`config.mk`:
```
export PLATFORM = ihp-sg13g2
export DESIGN_NAME = ttt_move_scheduler
export DESIGN_NICKNAME = d
export VERILOG_FILES = /design/src/rtl/ttt_move_scheduler.sv
export SDC_FILE = /design/constraint.sdc
export NUM_CORES = 1
export LEC_CHECK = 0
export ABC_AREA = 1
export BUFFER_PORTS_ARGS = -buffer_cell sg13g2_buf_2
export CORE_MARGIN = 18
export CORE_UTILIZATION = 35
export DETAILED_ROUTE_END_ITERATION = 7
export PLACE_DENSITY = 0.51
export SLEW_MARGIN = 5
export SYNTH_ARGS = -nofsm -noshare
export SYNTH_HDL_FRONTEND = slang
export SYNTH_SLANG_ARGS = --single-unit
```
`constraint.sdc`:
```
create_clock -name i_clk -period 2.3 [get_ports i_clk]
set_input_delay 0.46 -clock i_clk [delete_from_list [all_inputs] [get_ports i_clk]]
set_output_delay 0.46 -clock i_clk [all_outputs]
set_load 0.01 [all_outputs]
```
`src/rtl/ttt_move_scheduler.sv`:
```
// Tic-tac-toe move scheduler: conditions the nine cell buttons, arbitrates presses and issues one move per turn.
// Optional per-turn timeout is built only when TTT_TURN_TIMEOUT_EN is defined.
module ttt_move_scheduler #(
  parameter int DEBOUNCE_CYCLES = 4,
  parameter int TIMEOUT_CYCLES  = 1000
) (
  input  logic       i_clk,
  input  logic       i_reset,
  input  logic       i_start,
  input  logic [8:0] i_buttons,
  input  logic [8:0] i_occupied,
  input  logic       i_move_ready,
  input  logic       i_result_valid,
  input  logic       i_result_win,
  input  logic       i_result_draw,
  output logic       o_move_valid,
  output logic [3:0] o_move_cell,
  output logic       o_move_player,
  output logic       o_curr_player,
  output logic       o_game_active,
  output logic       o_game_over,
  output logic [1:0] o_winner,
  output logic       o_rejected,
  output logic       o_turn_skipped
);

  localparam int DB_W = $clog2(DEBOUNCE_CYCLES + 1);

  typedef enum logic [2:0] {
    S_IDLE,
    S_ARMED,
    S_ISSUE,
    S_WAIT_RES,
    S_DONE
  } state_t;

  state_t          r_state;
  logic [8:0]      r_sync1;
  logic [8:0]      r_sync2;
  logic [8:0]      r_dbLevel;
  logic [8:0]      r_dbPrev;
  logic [8:0]      r_pressEvt;
  logic [DB_W-1:0] r_dbCnt [9];
  logic            w_anyPress;
  logic [3:0]      w_pick;

`ifdef TTT_TURN_TIMEOUT_EN
  localparam int TO_W = $clog2(TIMEOUT_CYCLES);
  logic [TO_W-1:0] r_turnCnt;
`else
  logic w_unusedTimeout;
  assign w_unusedTimeout = (TIMEOUT_CYCLES != 0);
  assign o_turn_skipped  = 1'b0;
`endif

  // A debounce counter only runs while the synchronised level disagrees with the accepted level.
  always_ff @(posedge i_clk or posedge i_reset) begin
    if (i_reset) begin
      r_sync1    <= '0;
      r_sync2    <= '0;
      r_dbLevel  <= '0;
      r_dbPrev   <= '0;
      r_pressEvt <= '0;
      for (int i = 0; i < 9; i++) begin
        r_dbCnt[i] <= '0;
      end
    end else begin
      r_sync1    <= i_buttons;
      r_sync2    <= r_sync1;
      r_dbPrev   <= r_dbLevel;
      r_pressEvt <= r_dbLevel & ~r_dbPrev;
      for (int i = 0; i < 9; i++) begin
        if (r_sync2[i] == r_dbLevel[i]) begin
          r_dbCnt[i] <= '0;
        end else if (r_dbCnt[i] == DB_W'(DEBOUNCE_CYCLES - 1)) begin
          r_dbLevel[i] <= r_sync2[i];
          r_dbCnt[i]   <= '0;
        end else begin
          r_dbCnt[i] <= r_dbCnt[i] + DB_W'(1);
        end
      end
    end
  end

  // Lowest-index press wins; losing presses are simply dropped.
  always_comb begin
    w_anyPress = 1'b0;
    w_pick     = '0;
    for (int i = 8; i >= 0; i--) begin
      if (r_pressEvt[i]) begin
        w_anyPress = 1'b1;
        w_pick     = 4'(i);
      end
    end
  end

  always_ff @(posedge i_clk or posedge i_reset) begin
    if (i_reset) begin
      r_state       <= S_IDLE;
      o_move_valid  <= 1'b0;
      o_move_cell   <= '0;
      o_move_player <= 1'b0;
      o_curr_player <= 1'b0;
      o_game_active <= 1'b0;
      o_game_over   <= 1'b0;
      o_winner      <= 2'b00;
      o_rejected    <= 1'b0;
`ifdef TTT_TURN_TIMEOUT_EN
      o_turn_skipped <= 1'b0;
      r_turnCnt      <= '0;
`endif
    end else begin
      o_rejected <= 1'b0;
`ifdef TTT_TURN_TIMEOUT_EN
      o_turn_skipped <= 1'b0;
`endif
      case (r_state)
        S_IDLE, S_DONE: begin
          if (i_start) begin
            r_state       <= S_ARMED;
            o_game_active <= 1'b1;
            o_game_over   <= 1'b0;
            o_curr_player <= 1'b0;
            o_winner      <= 2'b00;
`ifdef TTT_TURN_TIMEOUT_EN
            r_turnCnt <= '0;
`endif
          end
        end
        S_ARMED: begin
          if (w_anyPress) begin
            if (i_occupied[w_pick]) begin
              o_rejected <= 1'b1;
`ifdef TTT_TURN_TIMEOUT_EN
              r_turnCnt <= '0;
`endif
            end else begin
              o_move_cell   <= w_pick;
              o_move_player <= o_curr_player;
              o_move_valid  <= 1'b1;
              r_state       <= S_ISSUE;
            end
          end
`ifdef TTT_TURN_TIMEOUT_EN
          else if (r_turnCnt == TO_W'(TIMEOUT_CYCLES - 1)) begin
            o_turn_skipped <= 1'b1;
            o_curr_player  <= ~o_curr_player;
            r_turnCnt      <= '0;
          end else begin
            r_turnCnt <= r_turnCnt + TO_W'(1);
          end
`endif
        end
        S_ISSUE: begin
          if (i_move_ready) begin
            o_move_valid <= 1'b0;
            r_state      <= S_WAIT_RES;
          end
        end
        S_WAIT_RES: begin
          // A win outranks a simultaneous draw flag.
          if (i_result_valid) begin
            if (i_result_win) begin
              o_winner      <= o_curr_player ? 2'b10 : 2'b01;
              o_game_active <= 1'b0;
              o_game_over   <= 1'b1;
              r_state       <= S_DONE;
            end else if (i_result_draw) begin
              o_winner      <= 2'b11;
              o_game_active <= 1'b0;
              o_game_over   <= 1'b1;
              r_state       <= S_DONE;
            end else begin
              o_curr_player <= ~o_curr_player;
              r_state       <= S_ARMED;
`ifdef TTT_TURN_TIMEOUT_EN
              r_turnCnt <= '0;
`endif
            end
          end
        end
        default: r_state <= S_IDLE;
      endcase
    end
  end

endmodule

```
# Yosys cells after proc, flatten, opt, wreduce, memory -nomap -nowiden
# Index checks and enable logic that the tools add are counted.
# totals
elab_cells	175
regBits	87
rom_bits	0
latch_bits	0
output_inout_bits	13
ram_bits	0
n_memories	0
input_bits	25
# op_classes
mux	73
mul	0
add_sub_neg	9
n_reduce_logical	18
n_bitwise	13
n_eq_ne	30
n_shift	0
div_mod_pow	0
magnitude_cmp	1
# ops
op	count
2-to-1 mux 3 bit	25
2-to-1 mux 4 bit	9
== test 3 x 2 -> 1 bit (second input constant)	11
adder 3 x 1 -> 3 bit (second input constant)	9
2-to-1 mux 1 bit	27
AND reduction 2 bit	9
!= test 2 bit (second input constant)	7
case mux 3 bit (4 select lines)	1
inverter 1 bit	11
2-to-1 mux 2 bit	5
AND reduction 5 bit	2
AND 9 bit	1
== test 1 bit	9
inverter 9 bit	1
case mux 1 bit (2 select lines)	4
AND reduction 4 bit	2
less-than comparator 4 x 5 -> 1 bit (second input constant)	1
binary-select mux 1 bit (select 4 bit)	1
case mux 2 bit (2 select lines)	1
nonzero test 2 bit	2
== test 3 x 1 -> 1 bit (second input constant)	1
== test 3 bit (second input constant)	1
logical NOT 3 bit	1
!= test 3 bit (second input constant)	1
other kinds (2)	2

# Logic depth before layout (Yosys ltp)
# Gate-level depths: netlist of the first run.
# depth
ltp_word	14
ltp_mapped	16
mapped_depth_nobuf	16

# Worst setup path after synthesis of the first run
# No wires, ideal clock.
# synth_timing
path_kind	input -> register
startpoint	input port i_occupied[7]
endpoint	register o_move_cell[1]
n_path_buf	1
arrival_ns	1.149
slack_ns	1.024
stages	9
required_ns	2.173
path_cell_list	nor3_1 nor2_1 nand3_1 nand3_1 nand3_1 nand3_1 nand2b_2 buf_8 o21ai_1
# synth_via
elab_chain_len	4
# synth_rtl
element	line	source
start, declared	11	input logic [8:0] i_occupied,
binary-select mux 1 bit (select 4 bit)	132	if (i_occupied[w_pick]) begin
2-to-1 mux 1 bit (not written as such)	132	
inverter 1 bit (no source line)	n/a	
AND reduction 3 bit (no source line)	n/a	
end signal, assigned	138	o_move_cell <= w_pick;
end, declared	17	output logic [3:0] o_move_cell,
# Every way passes these cells. The select of a mux whose other input is x is not followed.
# A chain may end at the register's enable or synchronous reset.

# Final worst setup path of the first run
# layout_timing
startpoint	register r_pressEvt[3]
endpoint	register o_move_cell[1]
# layout_via
elab_chain_len	8
word_cells_on_any_way	12
cone_classes	mux: 10; bitwise: 1; reduce/logical: 1
# layout_rtl
element	line	source
start, declared	42	logic [8:0] r_pressEvt;
start signal, assigned	71	r_pressEvt <= r_dbLevel & ~r_dbPrev;
2-to-1 mux 4 bit (4 in a row)	90	if (r_pressEvt[i]) begin
binary-select mux 1 bit (select 4 bit)	132	
2-to-1 mux 1 bit (not written as such)	132	
inverter 1 bit (no source line)	n/a	
AND reduction 3 bit (no source line)	n/a	
# Parallel ways exist; a longest one is shown, timed or not. The select of a mux whose other input is x is not followed.

==> flow_summary.html, run 1 <==
<table>
<tr><th>Metric</th><th>Value</th></tr>
<tr><th colspan="2">Route</th></tr>
<tr><td>DR WL/cell</td><td>20.6 um</td></tr>
<tr><td>Detailed Route Iter0 Violations</td><td>53</td></tr>
<tr><td>DR pass1 iterations</td><td>4</td></tr>
<tr><td>Total number of vias</td><td>2093</td></tr>
<tr><td>Remaining number of nets flagged by the antenna check after routing</td><td>0</td></tr>
<tr><td>Final wirelength</td><td>7.78 mm</td></tr>
<tr><td>Vias per cell</td><td>5.54</td></tr>
<tr><td>Count of unresolved DRC violations after routing</td><td>0</td></tr>
<tr><th colspan="2">STA</th></tr>
<tr><td>Relative slew slack</td><td>88.3%</td></tr>
<tr><td>Period Utilization, post-route</td><td>61.3%</td></tr>
<tr><td>Maximum clock skew at final layout</td><td>3.13 ps</td></tr>
<tr><td>Pins over their fanout limit</td><td>1</td></tr>
<tr><td>Number of hold violations in the final report</td><td>0</td></tr>
<tr><td>Setup repair after global routing missed its margin</td><td>no</td></tr>
<tr><td>Number of slew-limit violations in the final report</td><td>0</td></tr>
<tr><td>Post-Route Setup TNS</td><td>0 ps</td></tr>
<tr><td>Crit path time final</td><td>1410 ps</td></tr>
<tr><td>Top achievable clock speed</td><td>709 MHz</td></tr>
<tr><td>Transition time of the tightest slew-check pin</td><td>294 ps</td></tr>
<tr><td>Setup violation total in the final timing report</td><td>0</td></tr>
<tr><th colspan="2">Clocking</th></tr>
<tr><td>Cts hold-fix bufs</td><td>0</td></tr>
<tr><td>Cells resized by post-CTS repair</td><td>0</td></tr>
<tr><td>Clock root cell</td><td>buf_4</td></tr>
<tr><td>Post-CTS Setup Bufs</td><td>0</td></tr>
<tr><td>Clock slew seen by the registers of the worst setup and hold paths</td><td>30 ps</td></tr>
<tr><td># clock sinks</td><td>87</td></tr>
<tr><td>Number of CTS-inserted buffers</td><td>17</td></tr>
<tr><td>CTS tree</td><td>done</td></tr>
<tr><td>Clock Latency Late Sink</td><td>330 ps</td></tr>
<tr><td>Clock tree buffer depth</td><td>2</td></tr>
<tr><td>Count of H-tree levels built during CTS</td><td>4</td></tr>
<tr><th colspan="2">Setup path</th></tr>
<tr><td>Slack of the worst reg-to-reg path</td><td>890 ps</td></tr>
<tr><td>CP max FO</td><td>8</td></tr>
<tr><td>Critical Path, Cell by Cell</td><td>nor2_2 -&gt; nand2_2 -&gt; nor2_2 -&gt; nor2_1 -&gt; nor2_1 -&gt; nand3_1 -&gt; nand3_1 -&gt; nand3_1 -&gt; nand3_1 -&gt; nand2b_2 -&gt; buf_1 -&gt; nand2_1 -&gt; o21ai_1</td></tr>
<tr><td>Number of buffers and inverters on the critical path</td><td>1</td></tr>
<tr><td>Number of cell instances on the worst register-to-register path</td><td>13</td></tr>
<tr><td>Worst reg2reg path startpoint</td><td>r_pressEvt[3]$_DFF_PP0_</td></tr>
<tr><td>Endpoint class of the critical path</td><td>flip-flop</td></tr>
<tr><td>Data arrival time of the critical path</td><td>1610 ps</td></tr>
<tr><td>Critical-path top delay cell</td><td>dfrbpq_1</td></tr>
<tr><td>Type of the worst setup path</td><td>flip-flop to flip-flop</td></tr>
<tr><td>Number of stages on the worst setup path</td><td>13</td></tr>
<tr><td>Capturing point of the worst reg2reg path</td><td>o_move_cell[1]$_DFFE_PP0P_</td></tr>
<tr><td>Top delay family on crit path</td><td>simple AND/OR/NAND/NOR gates</td></tr>
<tr><td>Required time reported for the critical path endpoint</td><td>2500 ps</td></tr>
<tr><td>Crit path largest cell delay</td><td>180 ps</td></tr>
<tr><td>Most frequent cell on the critical path</td><td>nand3_1</td></tr>
<tr><td>Type of element launching the critical path</td><td>flip-flop</td></tr>
<tr><th colspan="2">Placement</th></tr>
<tr><td>Placer's final routability congestion estimate</td><td>0.474</td></tr>
<tr><td>Total half-perimeter wirelength after legalization and detailed placement</td><td>5.61 mm</td></tr>
<tr><td>Number of placed cells counting well taps</td><td>352</td></tr>
<tr><td>Number of buffers added on ports</td><td>36</td></tr>
<tr><th colspan="2">Global route</th></tr>
<tr><td>Number of antenna violations at the first check in global routing</td><td>0</td></tr>
<tr><td>Pin count of the biggest net entering global routing</td><td>17</td></tr>
<tr><td>Overflow left after global routing</td><td>0</td></tr>
<tr><td>Tot GR Track Use</td><td>4.16%</td></tr>
<tr><td>Wire length of the first global-routing pass</td><td>13.3 mm</td></tr>
<tr><td>Number of global-route vias before repair</td><td>2289</td></tr>
<tr><th colspan="2">Finish</th></tr>
<tr><td>Final-stage net count</td><td>396</td></tr>
<tr><td>Share of cells above drive strength 1</td><td>16.4%</td></tr>
<tr><td>Number of standard cells in the final layout excluding fillers</td><td>378</td></tr>
<tr><td>Commonest non-fill, non-tap cells in the layout</td><td>dfrbpq_1 (87), inv_1 (50), nor2_1 (39)</td></tr>
<tr><td>Most common cell after layout, fill and taps aside</td><td>dfrbpq_1</td></tr>
<tr><td>Synth-to-layout area growth</td><td>14.1%</td></tr>
<tr><td>Number of inserted diodes</td><td>0</td></tr>
<tr><th colspan="2">Floorplan</th></tr>
<tr><td>Number of top-level pins</td><td>38</td></tr>
<tr><td>Placement Rows</td><td>34</td></tr>
<tr><td>Initial Utilization</td><td>36.2%</td></tr>
<tr><td>Core area</td><td>16900 um2</td></tr>
<tr><td>Area of the die</td><td>28300 um2</td></tr>
<tr><td>Tapcells inserted</td><td>0</td></tr>
<tr><td>Chip Height</td><td>168 um</td></tr>
<tr><td>Die Span X</td><td>168 um</td></tr>
<tr><th colspan="2">Yosys</th></tr>
<tr><td>Cell area after synthesis</td><td>6110 um2</td></tr>
<tr><td>Share of the yosys chip area belonging to registers</td><td>69.7%</td></tr>
<tr><td>Cell count after synthesis</td><td>301</td></tr>
<tr><td>Distinct cell type count of the synthesized netlist</td><td>24</td></tr>
<tr><td>Syn_nets</td><td>326</td></tr>
<tr><td>Number of storage elements in the synthesis netlist</td><td>87</td></tr>
<tr><td>Count of yosys warnings during synthesis</td><td>1</td></tr>
<tr><td>Avg Cell Area, Syn</td><td>20.3 um2</td></tr>
<tr><th colspan="2">Pwr</th></tr>
<tr><td>Switching component of the power</td><td>0.00104 W</td></tr>
<tr><td>Sequential share of power</td><td>61.2%</td></tr>
<tr><td>Total power divided by cell area</td><td>675 nW/um2</td></tr>
<tr><td>Internal Dissipation</td><td>0.00367 W</td></tr>
<tr><td>IR drop worst, VDD</td><td>5390 uV</td></tr>
<tr><td>Cell leakage power</td><td>658 nW</td></tr>
<tr><td>Sw frac</td><td>22.1%</td></tr>
<tr><td>Part of the total power dissipated in the clock network</td><td>19.4%</td></tr>
<tr><td>Fraction of power consumed by combinational cells</td><td>19.3%</td></tr>
<tr><th colspan="2">Min path</th></tr>
<tr><td>Type of the most critical hold path</td><td>flip-flop to flip-flop</td></tr>
<tr><td>Worst hold path startpoint</td><td>r_sync1[8]$_DFF_PP0_</td></tr>
<tr><td>Hold path endpoint</td><td>r_sync2[8]$_DFF_PP0_</td></tr>
<tr><td>Number of cells on the worst hold path</td><td>0</td></tr>
<tr><th colspan="2">Status</th></tr>
<tr><td>Violated checks</td><td>fanout limit</td></tr>
<tr><td>Run status</td><td>complete, but fails checks</td></tr>
<tr><th colspan="2">Flow run</th></tr>
<tr><td>Reported max-cap violation count</td><td>0</td></tr>
</table>
cell usage after synthesis:
| cell type | count | area share (%) |
|---|---|---|
| a21o_1 | 3 | 0.62 |
| a21oi_1 | 6 | 0.89 |
| a22oi_1 | 1 | 0.18 |
| and3_1 | 7 | 1.5 |
| buf_1 | 1 | 0.12 |
| buf_8 | 1 | 0.39 |
| dfrbpq_1 | 87 | 70 |
| inv_1 | 41 | 3.7 |
| inv_2 | 1 | 0.12 |
| mux2_1 | 9 | 2.7 |
| nand2_1 | 38 | 4.5 |
| nand2_2 | 1 | 0.18 |
| nand2b_1 | 4 | 0.59 |
| nand2b_2 | 1 | 0.24 |
| nand3_1 | 10 | 1.5 |
| nand4_1 | 1 | 0.18 |
| nor2_1 | 39 | 4.6 |
| nor2_2 | 5 | 0.89 |
| nor2b_1 | 10 | 1.5 |
| nor3_1 | 16 | 2.4 |
| o21ai_1 | 9 | 1.3 |
| tielo | 1 | 0.12 |
| xnor2_1 | 2 | 0.48 |
| xor2_1 | 7 | 1.7 |
layer usage:
layer / vias up / GRT usage, % / routed length (um)
Metal1: 1163 / - / -
Metal2: 919 / 9.61 / 3830
Metal3: 8 / 7.26 / 3900
Metal4: 3 / 0 / 45
Metal5: - / 0 / 6
flip-flops by register name (all words and copies together) (netlist names):
name / cells
r_dbCnt: 27
r_dbLevel: 9
r_dbPrev: 9
r_pressEvt: 9
r_sync1: 9
r_sync2: 9
o_move_cell: 4
r_state: 3
o_winner: 2
o_curr_player: 1
o_game_active: 1
o_game_over: 1
o_move_player: 1
o_move_valid: 1
o_rejected: 1
power groups by stage:
stage | clock network, W | registers, W | logic [W]
2_1_floorplan | 0 | 0.00289 | 0.000716
3_5_place_dp | 0 | 0.00291 | 0.000914
3_3_place_gp | 0 | 0.00290 | 0.000911
4_1_cts | 0.000946 | 0.00289 | 0.000923
5_1_grt | 0.00101 | 0.00293 | 0.00106
6_report | 0.000916 | 0.00288 | 0.000911
cell type report:
type	instances	area (um2)
tie	1	7.26
clock inverter	9	49.0
sequential	87	4260
inverter	42	230
clock buffer	17	392
fill	1022	9930
multi-input combinational	169	1580
timing repair buffer	53	452
worst max path at each step:
stage | to | from
detailed placement | o_move_cell[1]$_DFFE_PP0P_ | i_occupied[7]
finish | o_move_cell[1]$_DFFE_PP0P_ | r_pressEvt[3]$_DFF_PP0_
global placement | o_move_cell[2]$_DFFE_PP0P_ | i_occupied[7]
floorplan | o_curr_player$_DFFE_PP0P_ | i_reset
CTS | o_move_cell[1]$_DFFE_PP0P_ | r_pressEvt[3]$_DFF_PP0_
global route | o_move_cell[2]$_DFFE_PP0P_ | r_pressEvt[7]$_DFF_PP0_
worst reg2reg max path: stages, from the launching register on:
cell	delay (ps)
dfrbpq_1	180
nor2_2	80
nand2_2	90
nor2_2	120
nor2_1	50
nor2_1	60
nand3_1	80
nand3_1	50
nand3_1	110
nand3_1	70
nand2b_2	110
buf_1	150
nand2_1	70
o21ai_1	50
metrics by stage:
| step | setup WS (ps) | power, W | instance area, um2 | hold slack (ps) | utilization, % |
|---|---|---|---|---|---|
| after floorplan | 127 | 0.00360 | 6110 | 184 | - |
| after global placement | 811 | 0.00381 | 6530 | 184 | 38.6 |
| after detailed placement | 793 | 0.00383 | 6530 | 184 | 38.6 |
| after CTS | 877 | 0.00476 | 6970 | 194 | 41.3 |
| after global routing | 683 | 0.00500 | 6970 | 172 | 41.3 |
| final | 890 | 0.00471 | 6970 | 194 | 41.3 |
cell families (layout without fill, tap and decap cells):
logic type | after synthesis | after routing | synth area share, %
muxes | 9 | 9 | 2.67
AOI/OAI and AO/OA | 19 | 19 | 3.03
DFF | 87 | 87 | 69.7
and+or+nand+nor | 132 | 132 | 18.0
buffers and inverters | 44 | 121 | 4.28
xor gates and xnor gates | 9 | 9 | 2.14
other | 1 | 1 | 0.119
(Power assumes the default switching activity.)
==> inputs of run 2 (changes only) <==
==> constraint.sdc (replaced) <==
create_clock -name i_clk -period 1.5 [get_ports i_clk]
set_input_delay 0.3 -clock i_clk [delete_from_list [all_inputs] [get_ports i_clk]]
set_output_delay 0.3 -clock i_clk [all_outputs]
set_load 0.01 [all_outputs]
==> run 2 against run 1 <==
  * The run still ends with fanout limit unresolved
  * Critical path type unchanged
  * Via count decreased by 1.7%
  * Final cell count is the same
  * Sequential cell count unchanged
  * Die area unchanged
  * Global-route usage down 0.16 points
==> flow_summary.html, run 2 (synthesis gave the netlist of run 1 again) <==
<table>
<tr><th>Metric</th><th>Value</th></tr>
<tr><th colspan="2">Status</th></tr>
<tr><td>Run status</td><td>complete, but fails checks</td></tr>
<tr><td>Violated checks</td><td>fanout limit</td></tr>
<tr><th colspan="2">Floorplan</th></tr>
<tr><td>Chip Height</td><td>168 um</td></tr>
<tr><td>Number of top-level pins</td><td>38</td></tr>
<tr><td>Area of the die</td><td>28300 um2</td></tr>
<tr><td>Placement Rows</td><td>34</td></tr>
<tr><td>Initial Utilization</td><td>36.2%</td></tr>
<tr><td>Tapcells inserted</td><td>0</td></tr>
<tr><td>Core area</td><td>16900 um2</td></tr>
<tr><td>Die Span X</td><td>168 um</td></tr>
<tr><th colspan="2">Setup path</th></tr>
<tr><td>Critical Path, Cell by Cell</td><td>nor2_2 -&gt; nand2_2 -&gt; nor2_2 -&gt; nor2_1 -&gt; nor2_1 -&gt; nand3_1 -&gt; nand3_1 -&gt; nand3_1 -&gt; nand3_1 -&gt; nand2b_2 -&gt; buf_4 -&gt; nand2_1 -&gt; o21ai_1</td></tr>
<tr><td>Critical-path top delay cell</td><td>dfrbpq_1</td></tr>
<tr><td>Worst reg2reg path startpoint</td><td>r_pressEvt[3]$_DFF_PP0_</td></tr>
<tr><td>Worst setup path endpoint</td><td>o_move_cell[3]$_DFFE_PP0P_</td></tr>
<tr><td>Most frequent cell on the critical path</td><td>nand3_1</td></tr>
<tr><td>Endpoint class of the critical path</td><td>flip-flop</td></tr>
<tr><td>Capturing point of the worst reg2reg path</td><td>o_move_cell[3]$_DFFE_PP0P_</td></tr>
<tr><td>Data arrival time of the critical path</td><td>1540 ps</td></tr>
<tr><td>Number of cell instances on the worst register-to-register path</td><td>13</td></tr>
<tr><td>Top delay family on crit path</td><td>simple AND/OR/NAND/NOR gates</td></tr>
<tr><td>Number of stages on the worst setup path</td><td>13</td></tr>
<tr><td>Crit path largest cell delay</td><td>180 ps</td></tr>
<tr><td>Slack of the worst reg-to-reg path</td><td>160 ps</td></tr>
<tr><td>Type of element launching the critical path</td><td>flip-flop</td></tr>
<tr><td>Required time reported for the critical path endpoint</td><td>1700 ps</td></tr>
<tr><td>CP max FO</td><td>8</td></tr>
<tr><td>Critical path origin</td><td>r_pressEvt[3]$_DFF_PP0_</td></tr>
<tr><td>Type of the worst setup path</td><td>flip-flop to flip-flop</td></tr>
<tr><td>Number of buffers and inverters on the critical path</td><td>1</td></tr>
<tr><th colspan="2">Route</th></tr>
<tr><td>Remaining number of nets flagged by the antenna check after routing</td><td>0</td></tr>
<tr><td>Count of unresolved DRC violations after routing</td><td>0</td></tr>
<tr><td>DR WL/cell</td><td>20.1 um</td></tr>
<tr><td>Total number of vias</td><td>2058</td></tr>
<tr><td>Detailed Route Iter0 Violations</td><td>84</td></tr>
<tr><td>DR pass1 iterations</td><td>4</td></tr>
<tr><td>Final wirelength</td><td>7.60 mm</td></tr>
<tr><td>Vias per cell</td><td>5.44</td></tr>
<tr><th colspan="2">STA</th></tr>
<tr><td>Transition time of the tightest slew-check pin</td><td>294 ps</td></tr>
<tr><td>Period Utilization, post-route</td><td>89.5%</td></tr>
<tr><td>Worst-case setup margin in the final layout</td><td>158 ps</td></tr>
<tr><td>Relative slew slack</td><td>88.3%</td></tr>
<tr><td>Post-Route Setup TNS</td><td>0 ps</td></tr>
<tr><td>Number of slew-limit violations in the final report</td><td>0</td></tr>
<tr><td>Crit path time final</td><td>1340 ps</td></tr>
<tr><td>Setup repair after global routing missed its margin</td><td>no</td></tr>
<tr><td>Setup violation total in the final timing report</td><td>0</td></tr>
<tr><td>Pins over their fanout limit</td><td>1</td></tr>
<tr><td>Top achievable clock speed</td><td>745 MHz</td></tr>
<tr><td>Number of hold violations in the final report</td><td>0</td></tr>
<tr><td>Maximum clock skew at final layout</td><td>7.14 ps</td></tr>
<tr><th colspan="2">Pwr</th></tr>
<tr><td>IR drop worst, VDD</td><td>9720 uV</td></tr>
<tr><td>Total power divided by cell area</td><td>1030 nW/um2</td></tr>
<tr><td>Cell leakage power</td><td>659 nW</td></tr>
<tr><th colspan="2">Clocking</th></tr>
<tr><td>Number of CTS-inserted buffers</td><td>17</td></tr>
<tr><td>Clock slew seen by the registers of the worst setup and hold paths</td><td>30 ps</td></tr>
<tr><td>Clock tree buffer depth</td><td>2</td></tr>
<tr><td>Count of H-tree levels built during CTS</td><td>4</td></tr>
<tr><td># clock sinks</td><td>87</td></tr>
<tr><td>Cts hold-fix bufs</td><td>0</td></tr>
<tr><td>Clock root cell</td><td>buf_4</td></tr>
<tr><td>CTS tree</td><td>done</td></tr>
<tr><td>Clock Latency Late Sink</td><td>330 ps</td></tr>
<tr><th colspan="2">Placement</th></tr>
<tr><td>Total placed instance area</td><td>6540 um2</td></tr>
<tr><td>Number of buffers added on ports</td><td>36</td></tr>
<tr><td>Number of placed cells counting well taps</td><td>352</td></tr>
<tr><td>Worst slack after detailed placement</td><td>154 ps</td></tr>
<tr><td>Placer's final routability congestion estimate</td><td>0.470</td></tr>
<tr><td>Total half-perimeter wirelength after legalization and detailed placement</td><td>5.61 mm</td></tr>
<tr><th colspan="2">Finish</th></tr>
<tr><td>Share of cells above drive strength 1</td><td>17.2%</td></tr>
<tr><td>Most common cell after layout, fill and taps aside</td><td>dfrbpq_1</td></tr>
<tr><td>Final-stage net count</td><td>396</td></tr>
<tr><td>Multi-input logic area</td><td>1580 um2</td></tr>
<tr><td>Final cell utilization of the core</td><td>41.3%</td></tr>
<tr><td>Commonest non-fill, non-tap cells in the layout</td><td>dfrbpq_1 (87), inv_1 (49), nor2_1 (39)</td></tr>
<tr><td>Number of standard cells in the final layout excluding fillers</td><td>378</td></tr>
<tr><td>Design area</td><td>6990 um2</td></tr>
<tr><td>Number of inserted diodes</td><td>0</td></tr>
<tr><td>Number of filler cells placed in the layout</td><td>1017</td></tr>
<tr><td>Largest Register</td><td>r_dbCnt</td></tr>
<tr><td>Flip-flop count of the largest register, all copies and words added</td><td>27</td></tr>
<tr><td>Synth-to-layout area growth</td><td>14.3%</td></tr>
<tr><td>Combined flip-flop and latch cell area</td><td>4260 um2</td></tr>
<tr><th colspan="2">Global route</th></tr>
<tr><td>Number of global-route vias before repair</td><td>2305</td></tr>
<tr><td>Tot GR Track Use</td><td>4.00%</td></tr>
<tr><td>Wire length of the first global-routing pass</td><td>13.0 mm</td></tr>
<tr><td>Number of antenna violations at the first check in global routing</td><td>0</td></tr>
<tr><td>Overflow left after global routing</td><td>0</td></tr>
<tr><td>Pin count of the biggest net entering global routing</td><td>17</td></tr>
<tr><th colspan="2">Flow run</th></tr>
<tr><td>Reported max-cap violation count</td><td>0</td></tr>
<tr><th colspan="2">Min path</th></tr>
<tr><td>Type of the most critical hold path</td><td>input pin to flip-flop</td></tr>
</table>
run 2: stage by stage:
step,hold WS (ps),total power (W)
2_1_floorplan,184,0.00552
3_3_place_gp,184,0.00585
3_5_place_dp,184,0.00586
4_1_cts,37.7,0.00729
5_1_grt,9.98,0.00763
6_report,53.2,0.00723
run 2: report_power, final:
part	internal [W]	total [W]	switching [W]
combinational	0.000659	0.00142	0.000760
clock	0.000821	0.00139	0.000571
sequential	0.00416	0.00441	0.000258
run 2: layout make-up:
| class | count | area share (%) |
|---|---|---|
| sequential | 87 | 61.0 |
| multi-input combinational | 169 | 22.7 |
| tie | 1 | 0.104 |
| inverter | 42 | 3.32 |
| clock buffer | 17 | 5.61 |
| clock inverter | 9 | 0.701 |
| timing repair buffer | 53 | 6.57 |
run 2: how the worst min path moves through the flow:
stage / start / end / slack (ps) / cells past startpoint
CTS: i_buttons[8] / r_sync1[8]$_DFF_PP0_ / 40 / 1
finish: i_buttons[6] / r_sync1[6]$_DFF_PP0_ / 50 / 1
global route: i_buttons[6] / r_sync1[6]$_DFF_PP0_ / 10 / 1
floorplan: r_sync1[0]$_DFF_PP0_ / r_sync2[0]$_DFF_PP0_ / 180 / 0
detailed placement: r_sync1[1]$_DFF_PP0_ / r_sync2[1]$_DFF_PP0_ / 180 / 0
global placement: r_sync1[8]$_DFF_PP0_ / r_sync2[8]$_DFF_PP0_ / 180 / 0
run 2: routing by layer:
layer / wire [um] / GRT usage, %
Metal5: 0 / 0
Metal4: 22 / 0
Metal3: 3930 / 7.25
Metal2: 3650 / 8.88
run 2: repair_timing:
| action | in CTS | in global routing |
|---|---|---|
| endpoints found under the setup margin | 0 | 5 |
| setup buffers | 0 | 0 |
| gates resized for setup | 0 | 2 |
==> inputs of run 3 (changes only) <==
--- a/config.mk
+++ b/config.mk
@@ -11,6 +11,7 @@
 export CORE_UTILIZATION = 35
 export DETAILED_ROUTE_END_ITERATION = 7
 export PLACE_DENSITY = 0.51
+export REMOVE_ABC_BUFFERS = 1
 export SLEW_MARGIN = 5
 export SYNTH_ARGS = -nofsm -noshare
 export SYNTH_HDL_FRONTEND = slang
==> run 3 against run 2 <==
  * The run still ends with fanout limit unresolved
  * Via count fell by 1.7%
  * Maximum frequency increased by 3.2%
  * Clock power about the same
  * Global-route usage is 0.060 points lower
  * Sequential power about the same
  * Largest cell class unchanged
==> flow_summary.html, run 3 (synthesis gave the netlist of run 1 again) <==
<table>
<tr><th>Metric</th><th>Value</th></tr>
<tr><th colspan="2">STA</th></tr>
<tr><td>Transition time of the tightest slew-check pin</td><td>260 ps</td></tr>
<tr><td>Number of hold violations in the final report</td><td>0</td></tr>
<tr><td>Top achievable clock speed</td><td>769 MHz</td></tr>
<tr><td>Setup repair after global routing missed its margin</td><td>no</td></tr>
<tr><td>Crit path time final</td><td>1300 ps</td></tr>
<tr><td>Relative slew slack</td><td>89.6%</td></tr>
<tr><td>Pins over their fanout limit</td><td>1</td></tr>
<tr><td>Post-Route Setup TNS</td><td>0 ps</td></tr>
<tr><td>Number of slew-limit violations in the final report</td><td>0</td></tr>
<tr><td>Maximum clock skew at final layout</td><td>7.86 ps</td></tr>
<tr><td>Period Utilization, post-route</td><td>86.7%</td></tr>
<tr><td>Setup violation total in the final timing report</td><td>0</td></tr>
<tr><th colspan="2">Global route</th></tr>
<tr><td>Number of antenna violations at the first check in global routing</td><td>0</td></tr>
<tr><td>Metal3 Resource Use GR</td><td>7.15%</td></tr>
<tr><td>Tot GR Track Use</td><td>3.94%</td></tr>
<tr><td>Number of global-route vias before repair</td><td>2195</td></tr>
<tr><td>Pin count of the biggest net entering global routing</td><td>17</td></tr>
<tr><td>Wire length of the first global-routing pass</td><td>12.6 mm</td></tr>
<tr><td>Overflow left after global routing</td><td>0</td></tr>
<tr><td>Busiest layer in global routing</td><td>Metal2</td></tr>
<tr><td>Global routing usage on Metal4</td><td>0%</td></tr>
<tr><td>Global-route track usage on Metal2</td><td>8.74%</td></tr>
<tr><th colspan="2">Floorplan</th></tr>
<tr><td>Die Span X</td><td>168 um</td></tr>
<tr><td>Core area</td><td>16900 um2</td></tr>
<tr><td>Tapcells inserted</td><td>0</td></tr>
<tr><td>Area of the die</td><td>28300 um2</td></tr>
<tr><td>Placement Rows</td><td>34</td></tr>
<tr><td>Number of top-level pins</td><td>38</td></tr>
<tr><td>Chip Height</td><td>168 um</td></tr>
<tr><td>Initial Utilization</td><td>36.2%</td></tr>
<tr><th colspan="2">Pwr</th></tr>
<tr><td>Internal Dissipation</td><td>0.00565 W</td></tr>
<tr><td>IR drop worst, VDD</td><td>12200 uV</td></tr>
<tr><td>Total power divided by cell area</td><td>1030 nW/um2</td></tr>
<tr><td>Sequential share of power</td><td>61.2%</td></tr>
<tr><td>Cell leakage power</td><td>659 nW</td></tr>
<tr><td>Fraction of power consumed by combinational cells</td><td>19.5%</td></tr>
<tr><td>Part of the total power dissipated in the clock network</td><td>19.2%</td></tr>
<tr><td>Switching component of the power</td><td>0.00157 W</td></tr>
<tr><td>Sw frac</td><td>21.8%</td></tr>
<tr><th colspan="2">Setup path</th></tr>
<tr><td>Data arrival time of the critical path</td><td>1500 ps</td></tr>
<tr><td>Critical Path, Cell by Cell</td><td>nor2_2 -&gt; nand2_2 -&gt; nor2_2 -&gt; nor2_1 -&gt; nor2_1 -&gt; nand3_1 -&gt; nand3_1 -&gt; nand3_1 -&gt; nand3_1 -&gt; nand2b_2 -&gt; buf_4 -&gt; nand2_1 -&gt; o21ai_1</td></tr>
<tr><td>Required time reported for the critical path endpoint</td><td>1700 ps</td></tr>
<tr><td>CP max FO</td><td>8</td></tr>
<tr><td>Endpoint class of the critical path</td><td>flip-flop</td></tr>
<tr><td>Critical-path top delay cell</td><td>dfrbpq_1</td></tr>
<tr><td>Crit path largest cell delay</td><td>180 ps</td></tr>
<tr><td>Type of the worst setup path</td><td>flip-flop to flip-flop</td></tr>
<tr><td>Type of element launching the critical path</td><td>flip-flop</td></tr>
<tr><td>Most frequent cell on the critical path</td><td>nand3_1</td></tr>
<tr><th colspan="2">Route</th></tr>
<tr><td>Vias per cell</td><td>5.34</td></tr>
<tr><td>Total number of vias</td><td>2023</td></tr>
<tr><td>Remaining number of nets flagged by the antenna check after routing</td><td>0</td></tr>
<tr><td>Detailed Route Iter0 Violations</td><td>73</td></tr>
<tr><td>DR WL/cell</td><td>19.5 um</td></tr>
<tr><td>Final wirelength</td><td>7.40 mm</td></tr>
<tr><td>DR pass1 iterations</td><td>4</td></tr>
<tr><td>Count of unresolved DRC violations after routing</td><td>0</td></tr>
<tr><th colspan="2">Finish</th></tr>
<tr><td>Number of filler cells placed in the layout</td><td>1006</td></tr>
<tr><td>Largest Register</td><td>r_dbCnt</td></tr>
<tr><td>Synth-to-layout area growth</td><td>14.5%</td></tr>
<tr><td>Share of cells above drive strength 1</td><td>18.2%</td></tr>
<tr><td>Commonest non-fill, non-tap cells in the layout</td><td>dfrbpq_1 (87), inv_1 (50), buf_2 (43)</td></tr>
<tr><td>Final-stage net count</td><td>397</td></tr>
<tr><td>Flip-flop count of the largest register, all copies and words added</td><td>27</td></tr>
<tr><td>Final cell utilization of the core</td><td>41.4%</td></tr>
<tr><td>Most common cell after layout, fill and taps aside</td><td>dfrbpq_1</td></tr>
<tr><td>Number of inserted diodes</td><td>0</td></tr>
<tr><th colspan="2">Clocking</th></tr>
<tr><td>Count of H-tree levels built during CTS</td><td>4</td></tr>
<tr><td>Number of CTS-inserted buffers</td><td>17</td></tr>
<tr><td>CTS tree</td><td>done</td></tr>
<tr><td>Cts hold-fix bufs</td><td>0</td></tr>
<tr><td>Clock root cell</td><td>buf_4</td></tr>
<tr><td>Clock Latency Late Sink</td><td>330 ps</td></tr>
<tr><td>Clock tree buffer depth</td><td>2</td></tr>
<tr><td>Clock slew seen by the registers of the worst setup and hold paths</td><td>30 ps</td></tr>
<tr><td># clock sinks</td><td>87</td></tr>
<tr><th colspan="2">Placement</th></tr>
<tr><td>Placer's final routability congestion estimate</td><td>0.455</td></tr>
<tr><td>Number of buffers added on ports</td><td>36</td></tr>
<tr><td>Total half-perimeter wirelength after legalization and detailed placement</td><td>5.51 mm</td></tr>
<tr><th colspan="2">Status</th></tr>
<tr><td>Run status</td><td>complete, but fails checks</td></tr>
<tr><td>Violated checks</td><td>fanout limit</td></tr>
<tr><th colspan="2">Min path</th></tr>
<tr><td>Type of the most critical hold path</td><td>input pin to flip-flop</td></tr>
<tr><th colspan="2">Flow run</th></tr>
<tr><td>Reported max-cap violation count</td><td>0</td></tr>
</table>
## run 3: cell types whose count changed in the layout (fill, tap and decap cells not counted), sizes merged
cell / previous run / this run
buf: 70 / 71
## run 3: worst paths after layout
kind / endpoint / start / cells past startpoint / slack [ps]
hold / removal: r_sync1[7]$_DFF_PP0_ / i_buttons[7] / 1 / 50
hold reg to reg: r_sync2[2]$_DFF_PP0_ / r_sync1[2]$_DFF_PP0_ / 0 / 190
min in group asynchronous: r_dbCnt[13]$_DFF_PP0_ / i_reset / 2 / 290
setup / recovery: o_move_cell[0]$_DFFE_PP0P_ / r_pressEvt[1]$_DFF_PP0_ / 13 / 200
max in group asynchronous: r_dbCnt[2]$_DFF_PP0_ / i_reset / 4 / 810
setup reg to reg: o_move_cell[0]$_DFFE_PP0P_ / r_pressEvt[1]$_DFF_PP0_ / 13 / 200
## run 3: final cells by class
type / count / area, um2 / area share [%]
timing repair buffer: 54 / 477 / 6.82
multi-input combinational: 169 / 1580 / 22.6
sequential: 87 / 4260 / 60.9
inverter: 42 / 230 / 3.29
clock inverter: 9 / 49.0 / 0.700
clock buffer: 17 / 392 / 5.60
tie: 1 / 7.26 / 0.104
## run 3: critical path: cells and delay by family, from the launching register on
family          cells  cell delay (ps)
buf+inv             1              110
compound gates      1               40
flops               1              180
simple gates       11              850
## run 3: power by group through the flow
| stage | logic, W | clock network (W) | registers, W |
|---|---|---|---|
| 2_1_floorplan | 0.00106 | 0 | 0.00443 |
| 3_3_place_gp | 0.00139 | 0 | 0.00445 |
| 3_5_place_dp | 0.00140 | 0 | 0.00446 |
| 4_1_cts | 0.00141 | 0.00144 | 0.00443 |
| 5_1_grt | 0.00163 | 0.00153 | 0.00449 |
| 6_report | 0.00141 | 0.00139 | 0.00442 |
## run 3: per-layer routing
layer,up-vias,wire [um]
Metal1,1167,-
Metal2,852,3750
Metal3,4,3610
Metal4,0,35
Metal5,-,0
## run 3: what timing repair did
item,4_1_cts,5_1_grt
gates resized for setup,0,2
setup endpoints to repair,0,4
setup buffers,0,2
## run 3: stage by stage
step	total power (W)	hold WS, ps	cells	setup WS, ps	cell area (um2)
after global placement	0.00584	184	351	133	6540
after CTS	0.00728	35.9	377	95.8	6980
final	0.00722	49.7	379	199	7000
after detailed placement	0.00586	186	351	106	6540
after global routing	0.00765	18.2	379	27.5	7000
after floorplan	0.00549	184	299	-513	6080
